===== src/rtl/pldata_pkg.sv =====
// pldata_pkg: definitions shared by the pldata capture engine.
//   state_t      - capture FSM states (IDLE, CAPTURE, DONE)
//   LANES        - samples per RAM word for the default 16-bit-sample/32-bit-word build
//   lanes_of     - samples per word for an arbitrary width pair
//   bank_base    - byte offset of bank 1 (bank 0 sits at 0)
//   byte_stride  - byte distance between consecutive RAM words
package pldata_pkg;

  typedef enum logic [1:0] {
    IDLE    = 2'd0,
    CAPTURE = 2'd1,
    DONE    = 2'd2
  } state_t;

  localparam int DEF_DATA_W = 16;
  localparam int DEF_WORD_W = 32;
  localparam int LANES      = DEF_WORD_W / DEF_DATA_W;

  function automatic int lanes_of(input int word_w, input int data_w);
    return word_w / data_w;
  endfunction

  function automatic int bank_base(input int addr_w);
    return 1 << (addr_w - 1);
  endfunction

  function automatic int byte_stride(input int word_w);
    return word_w / 8;
  endfunction

endpackage


===== src/rtl/pldata_pattern_gen.sv =====
// pldata_pattern_gen: free-running ramp used as a built-in test source.
// Only instantiated when PLDATA_CAPTURE_TEST_PATTERN_EN is defined.
// Ports:
//   clk, rst  - clock, synchronous active-high reset
//   clear     - restart the ramp at 0 (accepted start of a frame)
//   enable    - ramp advances and presents a valid sample each enabled cycle
//   data      - current ramp value, wraps modulo 2^DATA_W
//   valid     - sample strobe (equal to enable)
module pldata_pattern_gen
  import pldata_pkg::*;
#(
  parameter int DATA_W = 16
) (
  input  logic              clk,
  input  logic              rst,
  input  logic              clear,
  input  logic              enable,
  output logic [DATA_W-1:0] data,
  output logic              valid
);

  logic [DATA_W-1:0] count_reg;

  always_ff @(posedge clk) begin
    if (rst || clear) begin
      count_reg <= '0;
    end else if (enable) begin
      count_reg <= count_reg + 1'b1;
    end
  end

  assign data  = count_reg;
  assign valid = enable;

endmodule


===== src/rtl/pldata_capture.sv =====
// pldata_capture: selects one sample stream, packs DATA_W-bit samples into
// WORD_W-bit words and writes one frame into alternating halves (banks) of
// the PS-visible pldata RAM, pulsing done_o when a frame completes.
// Optional feature: PLDATA_CAPTURE_TEST_PATTERN_EN adds an internal ramp
// source selected by src_sel_in == NUM_SRC.
// Ports:
//   clk, rst                  - ADC sample clock, synchronous active-high reset
//   src_data_in/src_valid_in  - NUM_SRC packed sample streams and strobes
//   src_sel_in, frame_len_in  - source and frame length, latched on start
//   start_in, abort_in        - arm one frame / cancel the current frame
//   ram_wr_o/addr_o/data_o    - registered RAM write port (byte address)
//   busy_o, done_o            - frame in progress / frame complete pulse
//   bank_o, frame_cnt_o       - next bank to fill / completed frame count
//   overflow_o                - sticky flag: sample lost while in DONE
module pldata_capture
  import pldata_pkg::*;
#(
  parameter int NUM_SRC = 2,
  parameter int DATA_W  = 16,
  parameter int WORD_W  = 32,
  parameter int ADDR_W  = 12
) (
  input  logic                         clk,
  input  logic                         rst,
  input  logic [NUM_SRC*DATA_W-1:0]    src_data_in,
  input  logic [NUM_SRC-1:0]           src_valid_in,
  input  logic [$clog2(NUM_SRC+1)-1:0] src_sel_in,
  input  logic [ADDR_W-3:0]            frame_len_in,
  input  logic                         start_in,
  input  logic                         abort_in,
  output logic                         ram_wr_o,
  output logic [ADDR_W-1:0]            ram_addr_o,
  output logic [WORD_W-1:0]            ram_data_o,
  output logic                         busy_o,
  output logic                         done_o,
  output logic                         bank_o,
  output logic [15:0]                  frame_cnt_o,
  output logic                         overflow_o
);

  localparam int NL     = lanes_of(WORD_W, DATA_W);
  localparam int LANE_W = (NL > 1) ? $clog2(NL) : 1;
  localparam int SEL_W  = $clog2(NUM_SRC + 1);
  localparam int IDX_W  = (NUM_SRC > 1) ? $clog2(NUM_SRC) : 1;
  localparam int LEN_W  = ADDR_W - 2;
  localparam int STRIDE = byte_stride(WORD_W);

  localparam logic [LEN_W-1:0]  MAX_LEN   = LEN_W'(1 << (ADDR_W - 3));
  localparam logic [LANE_W-1:0] LAST_LANE = LANE_W'(NL - 1);
  localparam logic [ADDR_W-1:0] BANK1     = ADDR_W'(bank_base(ADDR_W));

  state_t              state_reg;
  logic [IDX_W-1:0]    idx_reg;
  logic [LEN_W-1:0]    len_reg;
  logic [LEN_W-1:0]    word_idx_reg;
  logic [LANE_W-1:0]   lane_reg;
  logic [WORD_W-1:0]   pack_reg;
  logic                wr_reg;
  logic [ADDR_W-1:0]   addr_reg;
  logic [WORD_W-1:0]   data_reg;
  logic                done_reg;
  logic                bank_reg;
  logic [15:0]         frame_cnt_reg;
  logic                overflow_reg;

  // Unpack the flat stream bus into one sample per source.
  logic [DATA_W-1:0] src_word [NUM_SRC];
  genvar gi;
  generate
    for (gi = 0; gi < NUM_SRC; gi++) begin : g_src
      assign src_word[gi] = src_data_in[gi*DATA_W +: DATA_W];
    end
  endgenerate

  logic start_ok;
  assign start_ok = (state_reg == IDLE) && start_in && !abort_in;

  // Out-of-range selects fall back to stream 0 (the ramp, when built,
  // claims the NUM_SRC code separately below).
  logic [IDX_W-1:0] sel_idx;
  assign sel_idx = (src_sel_in < SEL_W'(NUM_SRC)) ? IDX_W'(src_sel_in) : '0;

  logic [LEN_W-1:0] len_clamped;
  assign len_clamped = ((frame_len_in == '0) || (frame_len_in > MAX_LEN)) ? MAX_LEN : frame_len_in;

  logic [DATA_W-1:0] sel_data;
  logic              sel_valid;

`ifdef PLDATA_CAPTURE_TEST_PATTERN_EN
  logic              ramp_reg;
  logic [DATA_W-1:0] ramp_data;
  logic              ramp_valid;

  always_ff @(posedge clk) begin
    if (rst) begin
      ramp_reg <= 1'b0;
    end else if (start_ok) begin
      ramp_reg <= (src_sel_in == SEL_W'(NUM_SRC));
    end
  end

  // The ramp keeps running through DONE so that a ramp frame always ends
  // with one dropped sample, which exercises the overflow flag.
  pldata_pattern_gen #(
    .DATA_W(DATA_W)
  ) u_pattern_gen (
    .clk    (clk),
    .rst    (rst),
    .clear  (start_ok),
    .enable (state_reg != IDLE),
    .data   (ramp_data),
    .valid  (ramp_valid)
  );

  always_comb begin
    sel_data  = src_word[idx_reg];
    sel_valid = src_valid_in[idx_reg];
    if (ramp_reg) begin
      sel_data  = ramp_data;
      sel_valid = ramp_valid;
    end
  end
`else
  always_comb begin
    sel_data  = src_word[idx_reg];
    sel_valid = src_valid_in[idx_reg];
  end
`endif

  // Word as it stands once the current sample is dropped into its lane.
  logic [WORD_W-1:0] word_next;
  always_comb begin
    word_next = pack_reg;
    word_next[lane_reg*DATA_W +: DATA_W] = sel_data;
  end

  // word_idx never exceeds MAX_LEN-1, so the offset stays inside the bank.
  logic [ADDR_W-1:0] addr_next;
  assign addr_next = (bank_reg ? BANK1 : '0) + ADDR_W'(32'(word_idx_reg) * STRIDE);

  always_ff @(posedge clk) begin
    if (rst) begin
      state_reg     <= IDLE;
      idx_reg       <= '0;
      len_reg       <= '0;
      word_idx_reg  <= '0;
      lane_reg      <= '0;
      pack_reg      <= '0;
      wr_reg        <= 1'b0;
      addr_reg      <= '0;
      data_reg      <= '0;
      done_reg      <= 1'b0;
      bank_reg      <= 1'b0;
      frame_cnt_reg <= '0;
      overflow_reg  <= 1'b0;
    end else begin
      wr_reg   <= 1'b0;
      done_reg <= 1'b0;
      case (state_reg)
        IDLE: begin
          if (start_ok) begin
            state_reg    <= CAPTURE;
            idx_reg      <= sel_idx;
            len_reg      <= len_clamped;
            word_idx_reg <= '0;
            lane_reg     <= '0;
            pack_reg     <= '0;
            overflow_reg <= 1'b0;
          end
        end
        CAPTURE: begin
          if (abort_in) begin
            // Partial word is dropped; written words stay in RAM.
            state_reg <= IDLE;
            lane_reg  <= '0;
          end else if (sel_valid) begin
            if (lane_reg == LAST_LANE) begin
              wr_reg       <= 1'b1;
              addr_reg     <= addr_next;
              data_reg     <= word_next;
              lane_reg     <= '0;
              word_idx_reg <= word_idx_reg + LEN_W'(1);
              if (word_idx_reg + LEN_W'(1) == len_reg) begin
                state_reg <= DONE;
              end
            end else begin
              pack_reg <= word_next;
              lane_reg <= lane_reg + LANE_W'(1);
            end
          end
        end
        DONE: begin
          state_reg     <= IDLE;
          done_reg      <= 1'b1;
          bank_reg      <= ~bank_reg;
          frame_cnt_reg <= frame_cnt_reg + 16'd1;
          if (sel_valid) begin
            overflow_reg <= 1'b1;
          end
        end
        default: state_reg <= IDLE;
      endcase
    end
  end

  assign ram_wr_o    = wr_reg;
  assign ram_addr_o  = addr_reg;
  assign ram_data_o  = data_reg;
  assign busy_o      = (state_reg != IDLE);
  assign done_o      = done_reg;
  assign bank_o      = bank_reg;
  assign frame_cnt_o = frame_cnt_reg;
  assign overflow_o  = overflow_reg;

endmodule


===== config.mk =====
export PLATFORM = ihp-sg13g2
export DESIGN_NAME = pldata_capture
export DESIGN_NICKNAME = d
export VERILOG_FILES = /design/src/rtl/pldata_pkg.sv /design/src/rtl/pldata_pattern_gen.sv /design/src/rtl/pldata_capture.sv
export SDC_FILE = /design/constraint.sdc
export NUM_CORES = 1
export LEC_CHECK = 0
export BUFFER_PORTS_ARGS = -buffer_cell sg13g2_buf_1
export CORE_MARGIN = 20
export CORE_UTILIZATION = 35
export CTS_CLUSTER_DIAMETER = 100
export DETAILED_ROUTE_END_ITERATION = 16
export GPL_TIMING_DRIVEN = 0
export PLACE_DENSITY_LB_ADDON = 0.25
export SETUP_SLACK_MARGIN = 0.3
export SLEW_MARGIN = 25
export SYNTH_ARGS = -nofsm -noshare
export SYNTH_HDL_FRONTEND = slang
export SYNTH_SLANG_ARGS = --single-unit

===== constraint.sdc =====
create_clock -name clk -period 1.2 [get_ports clk]
set_clock_uncertainty 0.05 [all_clocks]
set_input_delay 0.24 -clock clk [delete_from_list [all_inputs] [get_ports clk]]
set_output_delay 0.24 -clock clk [all_outputs]
set_load 0.01 [all_outputs]

==> results.ini, run 1 <==
[outcome]
status = finished, violations left
failed_checks = fanout limit, setup timing

[timing]
tightest_slew_ps = 310
rsz0062_at_grt = true
setup_slack_ps = -223
finalCriticalPeriod_ps = 1420
finalSetupViolations = 82
min_period_over_period_pct = 119
slew_headroom_pct = 87.6
timing_hold_violations_final = 0
drv_slew = 0
max_freq_ghz = 0.703
drv_fanout = 1
hold-worst-slack_ps = 82.4

[global_route]
antenna_found_initial = 0
grt-ovfl-total = 0
grt_max_degree = 17
gr-usage-all-layers_pct = 7.62
grt_pass1_wl_um = 35400
grt_pass1_vias = 4964

[route]
routed_via_density = 5.20
routed-wl-metal4_um = 351
antenna_left = 0
firstDrtPassIters = 4
drt-wirelength-per-cell_um = 25.7
drtIter0Drc = 216
vias = 4892
top_layer_used = Metal4
metal2_length_um = 14300
routed_wl_um = 24200
drc = 0
wl_metal3_um = 9570

[logic_synthesis]
synth_top_cell_by_area = dfrbpq_1
ys_ff_latch = 102
synth_top_area_share_pct = 54.0
yosys-top-cells-area = dfrbpq_1, nor2_1, nand2_1
syn-cell-area_sq_um = 9250
syn_area_per_cell_sq_um = 16.8
yosys_warnings = 1
yosysSeqAreaShare_pct = 54.0
ys.flop_type = dfrbpq_1
synthDistinctLibCells = 34
synthCells = 550

[floorplan]
taps = 0
start_util_pct = 35.9
dieArea_sq_um = 41000
die_h_um = 203
num_io_pins = 115
core_sq_um = 25800
chipWidth_um = 203
rows = 42

[cts]
cts_buffers = 17
ctsHoldBuffers = 0
clk_path_buf_depth = 2
clkSinkCount = 102
clk_transition_reported_paths_ps = 30
cts-root-buf = buf_8
clk_latency_ps = 300
cts_max_level = 4
cts_tree = done

[worst_hold_path]
hp-start = frame_len_in[6]
hp-class = input port to flop

[placed_design]
place.gp.congestion = 0.544
placed_area_sq_um = 11400
dp_slack_ps = -1060
hpwlAfterDp_um = 17700
io_buffers = 110

[final_layout]
finalInstanceArea_sq_um = 15500
drive_above_1_share_pct = 35.7
syn_to_final_growth_pct = 67.6
nNetsFinal = 978
largest_reg_flops = 32
diodes = 0

[setup_path]
critical-path-max-stage-delay_ps = 190
cpMostUsedCell = buf_16
critical_path_required_ps = 1320
timing_worst_setup_path_type = flop to flop
path_cells = buf_8 -> buf_16 -> mux2_1 -> buf_8 -> nand2_2 -> nor3_2 -> buf_8 -> buf_16 -> buf_16 -> buf_16 -> nand2_2 -> a21oi_2
cp_slowest_cell = dfrbpq_2
critPathArrivalTime_ps = 1540
worstPathMaxFanout = 8
crit_path_start_kind = flop
crit_path_end_kind = flop
cp-startpoint = idx_reg
r2r_start = idx_reg

[pwr]
p_leak_nw = 797
max-vdd-ir-drop_uv = 16600
total_power_w = 0.00822
powerDensity_nw_per_um2 = 530

[run]
maxCapViolCount = 0

## where the power goes
part / internal (W) / switching (W)
combinational: 0.000228 / 0.000225
sequential: 0.00463 / 0.0000103
clock: 0.00207 / 0.00105
## worst paths after layout
path         cells past startpoint              to  slack, ps
max                             12  ram_addr_o[10]       -220
min                              3      len_reg[6]         80
max reg2reg                     12  ram_addr_o[10]       -220
min reg2reg                      2   ram_data_o[2]        240
## critical path, delay by kind of cell (launching register included)
family | cells | cell delay (ps)
multiplexers | 1 | 140
flip-flops | 1 | 190
AO/OA/AOI/OAI | 1 | 70
buffers and inverters | 7 | 560
AND/OR/NAND/NOR | 3 | 270
## cell usage after synthesis, types with 4 or more instances
| master | instances |
|---|---|
| and2_1 | 9 |
| inv_1 | 4 |
| xor2_1 | 18 |
| nor4_1 | 6 |
| and3_1 | 5 |
| nand3b_1 | 16 |
| nor2b_1 | 8 |
| buf_1 | 34 |
| buf_2 | 13 |
| o21ai_1 | 13 |
| nor3_1 | 23 |
| a21oi_1 | 50 |
| xnor2_1 | 9 |
| a22oi_1 | 19 |
| dfrbpq_1 | 102 |
| nand2b_1 | 4 |
| nand2_1 | 75 |
| nor2_1 | 86 |
| nand3_1 | 9 |
| nand4_1 | 6 |
| mux2_1 | 20 |
## placed cells by master (no fill, tap or decap), types with 3 or more instances in the layout
master	count
a21oi_2	27
dfrbpq_2	48
nor4_2	4
xnor2_1	9
nor2_1	62
buf_16	33
nor2b_1	6
o21ai_1	13
buf_1	157
and3_1	5
buf_4	7
a22oi_1	19
nand3b_1	16
mux2_1	20
buf_2	42
nor3_1	4
inv_1	14
nand2_2	35
and2_1	9
nor4_1	3
buf_8	91
tiehi	102
xor2_1	18
nand2b_1	4
nand2_1	40
dfrbpq_1	54
nor2_2	26
nand3_1	9
nor3_2	20
nand4_1	6
and4_1	3
a21oi_1	23
## logic make-up (layout without fill, tap and decap cells)
group,count (synthesis),after routing,share of synthesized area (%)
AOI/OAI and AO/OA,85,85,8.84
buffers and inverters,55,344,4.91
and+or+nand+nor,259,259,23.9
xor gates and xnor gates,27,27,4.24
other,2,104,0.157
DFF,102,102,54.0
muxes,20,20,3.92
## final cells by class
class | instances | area (sq um)
inverter | 4 | 21.8
buffer | 51 | 809
sequential | 102 | 5080
clock inverter | 10 | 54.4
timing repair buffer | 257 | 3670
multi-input combinational | 391 | 4320
clock buffer | 22 | 786
fill | 1301 | 10300
tie | 104 | 755
## per-stage QoR
| step | TNS [ps] | cells | util, % |
|---|---|---|---|
| after CTS | -10840 | 896 | 55.9 |
| after global placement | -8770 | 762 | 43.1 |
| after global routing | -16800 | 941 | 60.2 |
| after detailed placement | -48120 | 797 | 44.1 |
| final | -11790 | 941 | 60.2 |
| after floorplan | -54.3 | 652 | - |
## per-layer routing
layer,global-route usage [%],vias up
Metal1,-,2603
Metal2,20.5,2208
Metal3,11.1,81
Metal4,0,0
Metal5,0,-
## what timing repair did
item	4_1_cts	5_1_grt
gates resized for setup	283	95
setup endpoints to repair	150	164
pin swaps	64	32
endpoints found under the hold margin	0	0
setup buffers	67	45
(Power assumes the default switching activity.)
==> run 2, diff against run 1 <==
REMOVE_ABC_BUFFERS = 1   (was unset)
SYNTH_HIERARCHICAL = 1   (was unset)
==> run 2 against run 1 <==
The flow still finishes with violations (fanout limit, setup timing). Setup slack better by 150 ps. Cell area down 2.9%. Core utilization down 1.8 points. Sequential power about the same. Flip-flop and latch count unchanged. Via count down 1.7%. Critical endpoint is now word_idx_reg[4]. Largest power group unchanged.
==> results.ini, run 2 <==
[outcome]
status = finished, violations left  ; unchanged
failed_checks = fanout limit, setup timing  ; unchanged

[route]
firstDrtPassIters = 4  ; unchanged
antenna_left = 0  ; unchanged
drt-wirelength-per-cell_um = 24.5  ; was 25.7 um
routed_via_density = 5.21  ; was 5.20
drtIter0Drc = 246  ; was 216
routed_wl_um = 22600  ; was 24200 um
vias = 4808  ; was 4892
drc = 0  ; unchanged

[global_route]
grt_max_degree = 17  ; unchanged
grt_pass1_vias = 4817  ; was 4964
grt_pass1_wl_um = 33700  ; was 35400 um
antenna_found_initial = 0  ; unchanged
grt-ovfl-total = 0  ; unchanged
gr-usage-all-layers_pct = 7.21  ; was 7.62%

[timing]
tightest_slew_ps = 223  ; was 310 ps
max_freq_ghz = 0.787  ; was 0.703 GHz
setup_slack_ps = -71.2  ; was -223 ps
slew_headroom_pct = 91.1  ; was 87.6%
timing_hold_violations_final = 0  ; unchanged
finalSetupViolations = 59  ; was 82
drv_slew = 0  ; unchanged
drv_fanout = 1  ; unchanged
rsz0062_at_grt = true  ; unchanged
min_period_over_period_pct = 106  ; was 119%
finalCriticalPeriod_ps = 1270  ; was 1420 ps

[setup_path]
rr_worst_depth = 10  ; was 12
path_delay_family = buffers and inverters  ; unchanged
crit_path_end_kind = flop  ; unchanged
cp_num_buf_inv = 6  ; was 7
cp_slowest_cell = dfrbpq_2  ; unchanged
worstPathMaxFanout = 8  ; unchanged
critical-path-max-stage-delay_ps = 190  ; about the same
crit_path_start_kind = flop  ; unchanged
timing_worst_setup_path_type = flop to flop  ; unchanged
critPathArrivalTime_ps = 1400  ; was 1540 ps
r2r_start = state_reg[1]  ; was idx_reg
r2r-end = word_idx_reg[4]  ; was ram_addr_o[10]
path_cells = buf_8 -> nand2b_2 -> buf_8 -> nor3_2 -> buf_8 -> buf_16 -> buf_16 -> buf_16 -> nand3b_1 -> a21oi_1  ; was buf_8 -> buf_16 -> mux2_1 -> buf_8 -> nand2_2 -> nor3_2 -> buf_8 -> buf_16 -> buf_16 -> buf_16 -> nand2_2 -> a21oi_2
timing.reg2reg.setup_slack_ps = -70  ; was -220 ps
critical_path_required_ps = 1330  ; was 1320 ps

[floorplan]
die_h_um = 203  ; unchanged
num_io_pins = 115  ; unchanged
core_sq_um = 25800  ; unchanged
rows = 42  ; unchanged
dieArea_sq_um = 41000  ; unchanged
chipWidth_um = 203  ; unchanged
start_util_pct = 35.9  ; unchanged
taps = 0  ; unchanged

[logic_synthesis]
yosys-top-cells-area = dfrbpq_1, nor2_1, nand2_1  ; unchanged
synthTopCellsByCount = dfrbpq_1, nor2_1, nand2_1  ; unchanged
synth_top_area_share_pct = 54.0  ; unchanged
syn_area_per_cell_sq_um = 16.8  ; unchanged
ys.flop_type = dfrbpq_1  ; unchanged
synth_top_cell_by_area = dfrbpq_1  ; unchanged
syn-cell-area_sq_um = 9250  ; unchanged
synth.most_common_cell = dfrbpq_1  ; unchanged
ys_ff_latch = 102  ; unchanged
yosys_warnings = 3  ; was 1
synthCells = 550  ; unchanged
yosysSeqAreaShare_pct = 54.0  ; unchanged
synthDistinctLibCells = 34  ; unchanged

[worst_hold_path]
hp-start = frame_len_in[7]  ; was frame_len_in[6]
hp-class = input port to flop  ; unchanged
holdPathEnd = len_reg[7]  ; was len_reg[6]
hold_depth = 3  ; unchanged

[pwr]
p_leak_nw = 806  ; was 797 nW
powerDensity_nw_per_um2 = 538  ; was 530 nW/um^2
p_int_w = 0.00683  ; was 0.00693 W
clkPwrFrac_pct = 37.8  ; was 38.0%
power_frac_seq_pct = 57.4  ; was 56.5%
comb_power_share_pct = 4.7  ; was 5.5%
switching_share_pct = 15.6  ; was 15.7%
power_switching_w = 0.00126  ; was 0.00129 W
max-vdd-ir-drop_uv = 11300  ; was 16600 uV

[final_layout]
nNetsFinal = 964  ; was 978
layout.cells.non_filler = 922  ; was 941
fin_util_pct = 58.4  ; was 60.2%
layout_commonest_cell = buf_1  ; unchanged
drive_above_1_share_pct = 36.4  ; was 35.7%
regArea_sq_um = 5070  ; was 5080 sq um
largest_reg_flops = 32  ; unchanged
fill_cells = 1335  ; was 1301
diodes = 0  ; unchanged
syn_to_final_growth_pct = 62.7  ; was 67.6%
final_cell_mix = buf_1, tiehi, buf_8, dfrbpq_1, nor2_1  ; was buf_1, tiehi, buf_8, nor2_1, dfrbpq_1
multi_input_area_sq_um = 4390  ; was 4320 sq um

[cts]
cts_buffers = 17  ; unchanged
cts-root-buf = buf_8  ; unchanged
cts_tree = done  ; unchanged
clk_path_buf_depth = 2  ; unchanged
cts_max_level = 4  ; unchanged
ctsHoldBuffers = 0  ; unchanged
clk_latency_ps = 310  ; was 300 ps
clkSinkCount = 102  ; unchanged
clk_transition_reported_paths_ps = 30  ; about the same

[placed_design]
place.gp.congestion = 0.579  ; was 0.544
hpwlAfterDp_um = 15800  ; was 17700 um
dp.cells = 766  ; was 797
io_buffers = 112  ; was 110

[run]
maxCapViolCount = 0  ; unchanged

==> run 2: cell counts after synthesis <==
No cell type changed its count.
==> run 2: through the flow <==
stage / hold WS, ps / power, W / setup TNS, ps / instance area (sq um) / setup WS, ps
2_1_floorplan: 217 / 0.00481 / -55890 / 9550 / -1110
3_3_place_gp: 229 / 0.00491 / -168940 / 10400 / -2520
3_5_place_dp: 233 / 0.00495 / -44770 / 10800 / -982
4_1_cts: 56.9 / 0.00809 / -2190 / 13600 / -76.7
5_1_grt: 35.6 / 0.00833 / -6040 / 15000 / -212
6_report: 77.9 / 0.00809 / -1890 / 15000 / -71.2
==> run 2: tightest hold or removal path: cells and delay by family <==
kind,cells,cell delay [ps]
buffers and inverters,1,60
AND/OR/NAND/NOR,1,40
AO/OA/AOI/OAI,1,60
==> run 2: how the worst max path moves through the flow <==
stage / start / endpoint / slack, ps / depth (start not counted)
floorplan: idx_reg / word_idx_reg[3] / -1110 / 4
global placement: idx_reg / state_reg[1] / -2520 / 4
detailed placement: idx_reg / word_idx_reg[4] / -980 / 10
CTS: idx_reg / word_idx_reg[4] / -80 / 10
global route: frame_cnt_o[0] / frame_cnt_o[14] / -210 / 6
finish: state_reg[1] / word_idx_reg[4] / -70 / 10
==> run 2: cells by family (layout without fill, tap and decap cells) <==
group / after synthesis / count (layout) / share of synthesized area [%]
flops: 102 / 102 / 54.0
simple gates: 259 / 259 / 23.9
buf+inv: 55 / 325 / 4.91
other cells: 2 / 104 / 0.157
xor+xnor: 27 / 27 / 4.24
compound gates: 85 / 85 / 8.84
mux: 20 / 20 / 3.92
==> run 2: routing by layer <==
metal	wire length, um	global-route usage (%)
Metal5	0	0
Metal4	694	0
Metal3	8940	10.7
Metal2	13000	19.1
==> run 2: repair_timing <==
action | CTS | global route
setup endpoints to repair | 147 | 159
gates cloned | 0 | 0
gates resized for setup | 264 | 157
pin swaps | 56 | 78
setup buffers | 72 | 57
==> run 2: cell type report <==
cell class,instances,share of cell area (%)
sequential,102,33.7
clock inverter,10,0.362
tie,104,5.02
clock buffer,17,4.98
timing repair buffer,294,26.6
inverter,4,0.145
multi-input combinational,391,29.2
==> run 2: power groups by stage <==
stage	registers [W]	logic, W	clock network [W]
after floorplan	0.00468	0.000129	0
after global placement	0.00468	0.000227	0
after detailed placement	0.00468	0.000268	0
after CTS	0.00464	0.000316	0.00313
after global routing	0.00464	0.000421	0.00327
final	0.00464	0.000384	0.00306
==> run 3, diff against run 2 <==
SETUP_SLACK_MARGIN = 0.05   (was 0.3)
==> run 3 against run 2 <==
Final cell count shrank 3.8%. The flow still finishes with violations (fanout limit, setup timing). Critical path depth shrank 1. Setup slack lost 33 ps. Largest cell class unchanged. Cell area shrank 6.6%. Largest power group unchanged. Critical path type unchanged. Total power shrank 0.38%.
==> results.ini, run 3 (same netlist as run 2, synthesis figures left out) <==
[floorplan]
start_util_pct = 35.9  ; unchanged
core_sq_um = 25800  ; unchanged
taps = 0  ; unchanged
num_io_pins = 115  ; unchanged
chipWidth_um = 203  ; unchanged
dieArea_sq_um = 41000  ; unchanged
die_h_um = 203  ; unchanged
rows = 42  ; unchanged

[pwr]
powerDensity_nw_per_um2 = 574  ; was 538 nW/um^2
p_leak_nw = 842  ; was 806 nW
total_power_w = 0.00806  ; was 0.00809 W
max-vdd-ir-drop_uv = 10500  ; was 11300 uV

[placed_design]
dp_slack_ps = -982  ; unchanged
io_buffers = 112  ; unchanged
placed_area_sq_um = 10800  ; unchanged
hpwlAfterDp_um = 15800  ; unchanged
place.gp.congestion = 0.579  ; unchanged

[route]
drc = 0  ; unchanged
drtIter0Drc = 156  ; was 246
routed_wl_um = 22400  ; was 22600 um
firstDrtPassIters = 4  ; unchanged
vias = 4671  ; was 4808
antenna_left = 0  ; unchanged
routed_via_density = 5.27  ; was 5.21
drt-wirelength-per-cell_um = 25.2  ; was 24.5 um

[timing]
tightest_slew_ps = 213  ; was 223 ps
min_period_over_period_pct = 109  ; was 106%
finalCriticalPeriod_ps = 1300  ; was 1270 ps
drv_fanout = 1  ; unchanged
timing_hold_violations_final = 0  ; unchanged
max_freq_ghz = 0.767  ; was 0.787 GHz
drv_slew = 0  ; unchanged
setup_slack_ps = -104  ; was -71.2 ps
slew_headroom_pct = 91.5  ; was 91.1%
tns_ps = -2850  ; was -1890 ps
finalSetupViolations = 67  ; was 59
rsz0062_at_grt = true  ; unchanged

[setup_path]
crit_path_end_kind = flop  ; unchanged
critPathArrivalTime_ps = 1430  ; was 1400 ps
worstPathMaxFanout = 5  ; was 8
critical_path_required_ps = 1330  ; about the same
timing_worst_setup_path_type = flop to flop  ; unchanged
crit_path_start_kind = flop  ; unchanged

[global_route]
grt_pass1_vias = 4740  ; was 4817
grt_max_degree = 17  ; unchanged
grt-ovfl-total = 0  ; unchanged
antenna_found_initial = 0  ; unchanged
grt_pass1_wl_um = 33200  ; was 33700 um
gr-usage-all-layers_pct = 7.14  ; was 7.21%

[final_layout]
regArea_sq_um = 5020  ; was 5070 sq um
finalInstanceArea_sq_um = 14000  ; was 15000 sq um
drive_above_1_share_pct = 24.7  ; was 36.4%
diodes = 0  ; unchanged
final_cell_mix = buf_1, tiehi, dfrbpq_1, nor2_1, nand2_1  ; was buf_1, tiehi, buf_8, dfrbpq_1, nor2_1
multi_input_area_sq_um = 4300  ; was 4390 sq um
syn_to_final_growth_pct = 51.9  ; was 62.7%
nNetsFinal = 929  ; was 964
fin_util_pct = 54.5  ; was 58.4%
layout_commonest_cell = buf_1  ; unchanged
fill_cells = 1396  ; was 1335
largest_reg_flops = 32  ; unchanged

[outcome]
failed_checks = fanout limit, setup timing  ; unchanged
status = finished, violations left  ; unchanged

[cts]
clk_path_buf_depth = 2  ; unchanged
clk_transition_reported_paths_ps = 30  ; about the same
clk_latency_ps = 310  ; about the same
cts-root-buf = buf_8  ; unchanged
cts_max_level = 4  ; unchanged
ctsHoldBuffers = 0  ; unchanged
clkSinkCount = 102  ; unchanged
cts_tree = done  ; unchanged
cts_buffers = 17  ; unchanged

[run]
maxCapViolCount = 0  ; unchanged

[worst_hold_path]
hp-class = input port to flop  ; unchanged

[run 3: changes by cell type in the layout (fill, tap and decap cells not counted), sizes merged]
cell,delta
buf,-35
[run 3: final timing paths]
check / end / cells after the start / startpoint / slack (ps)
worst max-delay path: word_idx_reg[3] / 9 / state_reg[0] / -100
worst min-delay path: len_reg[7] / 3 / frame_len_in[7] / 80
worst max register to register: word_idx_reg[3] / 9 / state_reg[0] / -100
worst min register to register: ram_data_o[11] / 2 / ram_data_o[11] / 240
[run 3: worst max-delay path, stage by stage, from the launching register on]
cell and delay, ps:
dfrbpq_2 190, buf_2 80, buf_8 70, nor2b_2 120, nand4_1 180, buf_1 130, buf_8 100, buf_16 80
or3_1 120, a21oi_1 60
[run 3: what timing repair did]
item	in CTS	in global routing
gates resized for setup	136	141
pin swaps	40	62
setup buffers	62	45
endpoints found under the setup margin	88	85
[run 3: metrics by stage]
step | std cells | hold slack [ps]
6_report | 887 | 80.2
3_3_place_gp | 713 | 229
3_5_place_dp | 766 | 233
5_1_grt | 887 | 34.3
4_1_cts | 848 | 56.9
2_1_floorplan | 601 | 217
[run 3: cell type report]
| type | instances | share of cell area [%] |
|---|---|---|
| inverter | 4 | 0.155 |
| clock buffer | 17 | 5.34 |
| timing repair buffer | 259 | 22.3 |
| sequential | 102 | 35.8 |
| clock inverter | 10 | 0.388 |
| tie | 104 | 5.37 |
| multi-input combinational | 391 | 30.6 |
[run 3: power by group]
group	total (W)	internal [W]	switching [W]
Clock	0.00306	0.00202	0.00103
Combinational	0.000363	0.000157	0.000205
Sequential	0.00464	0.00463	0.00000981
Total	0.00806	0.00681	0.00125
[run 3: metal layers]
metal / GRT usage (%) / wire length [um] / up-vias
Metal2: 18.7 / 12800 / 2083
Metal5: 0 / 0 / -
Metal3: 10.6 / 8970 / 83
Metal1: - / - / 2505
Metal4: 0.161 / 593 / 0
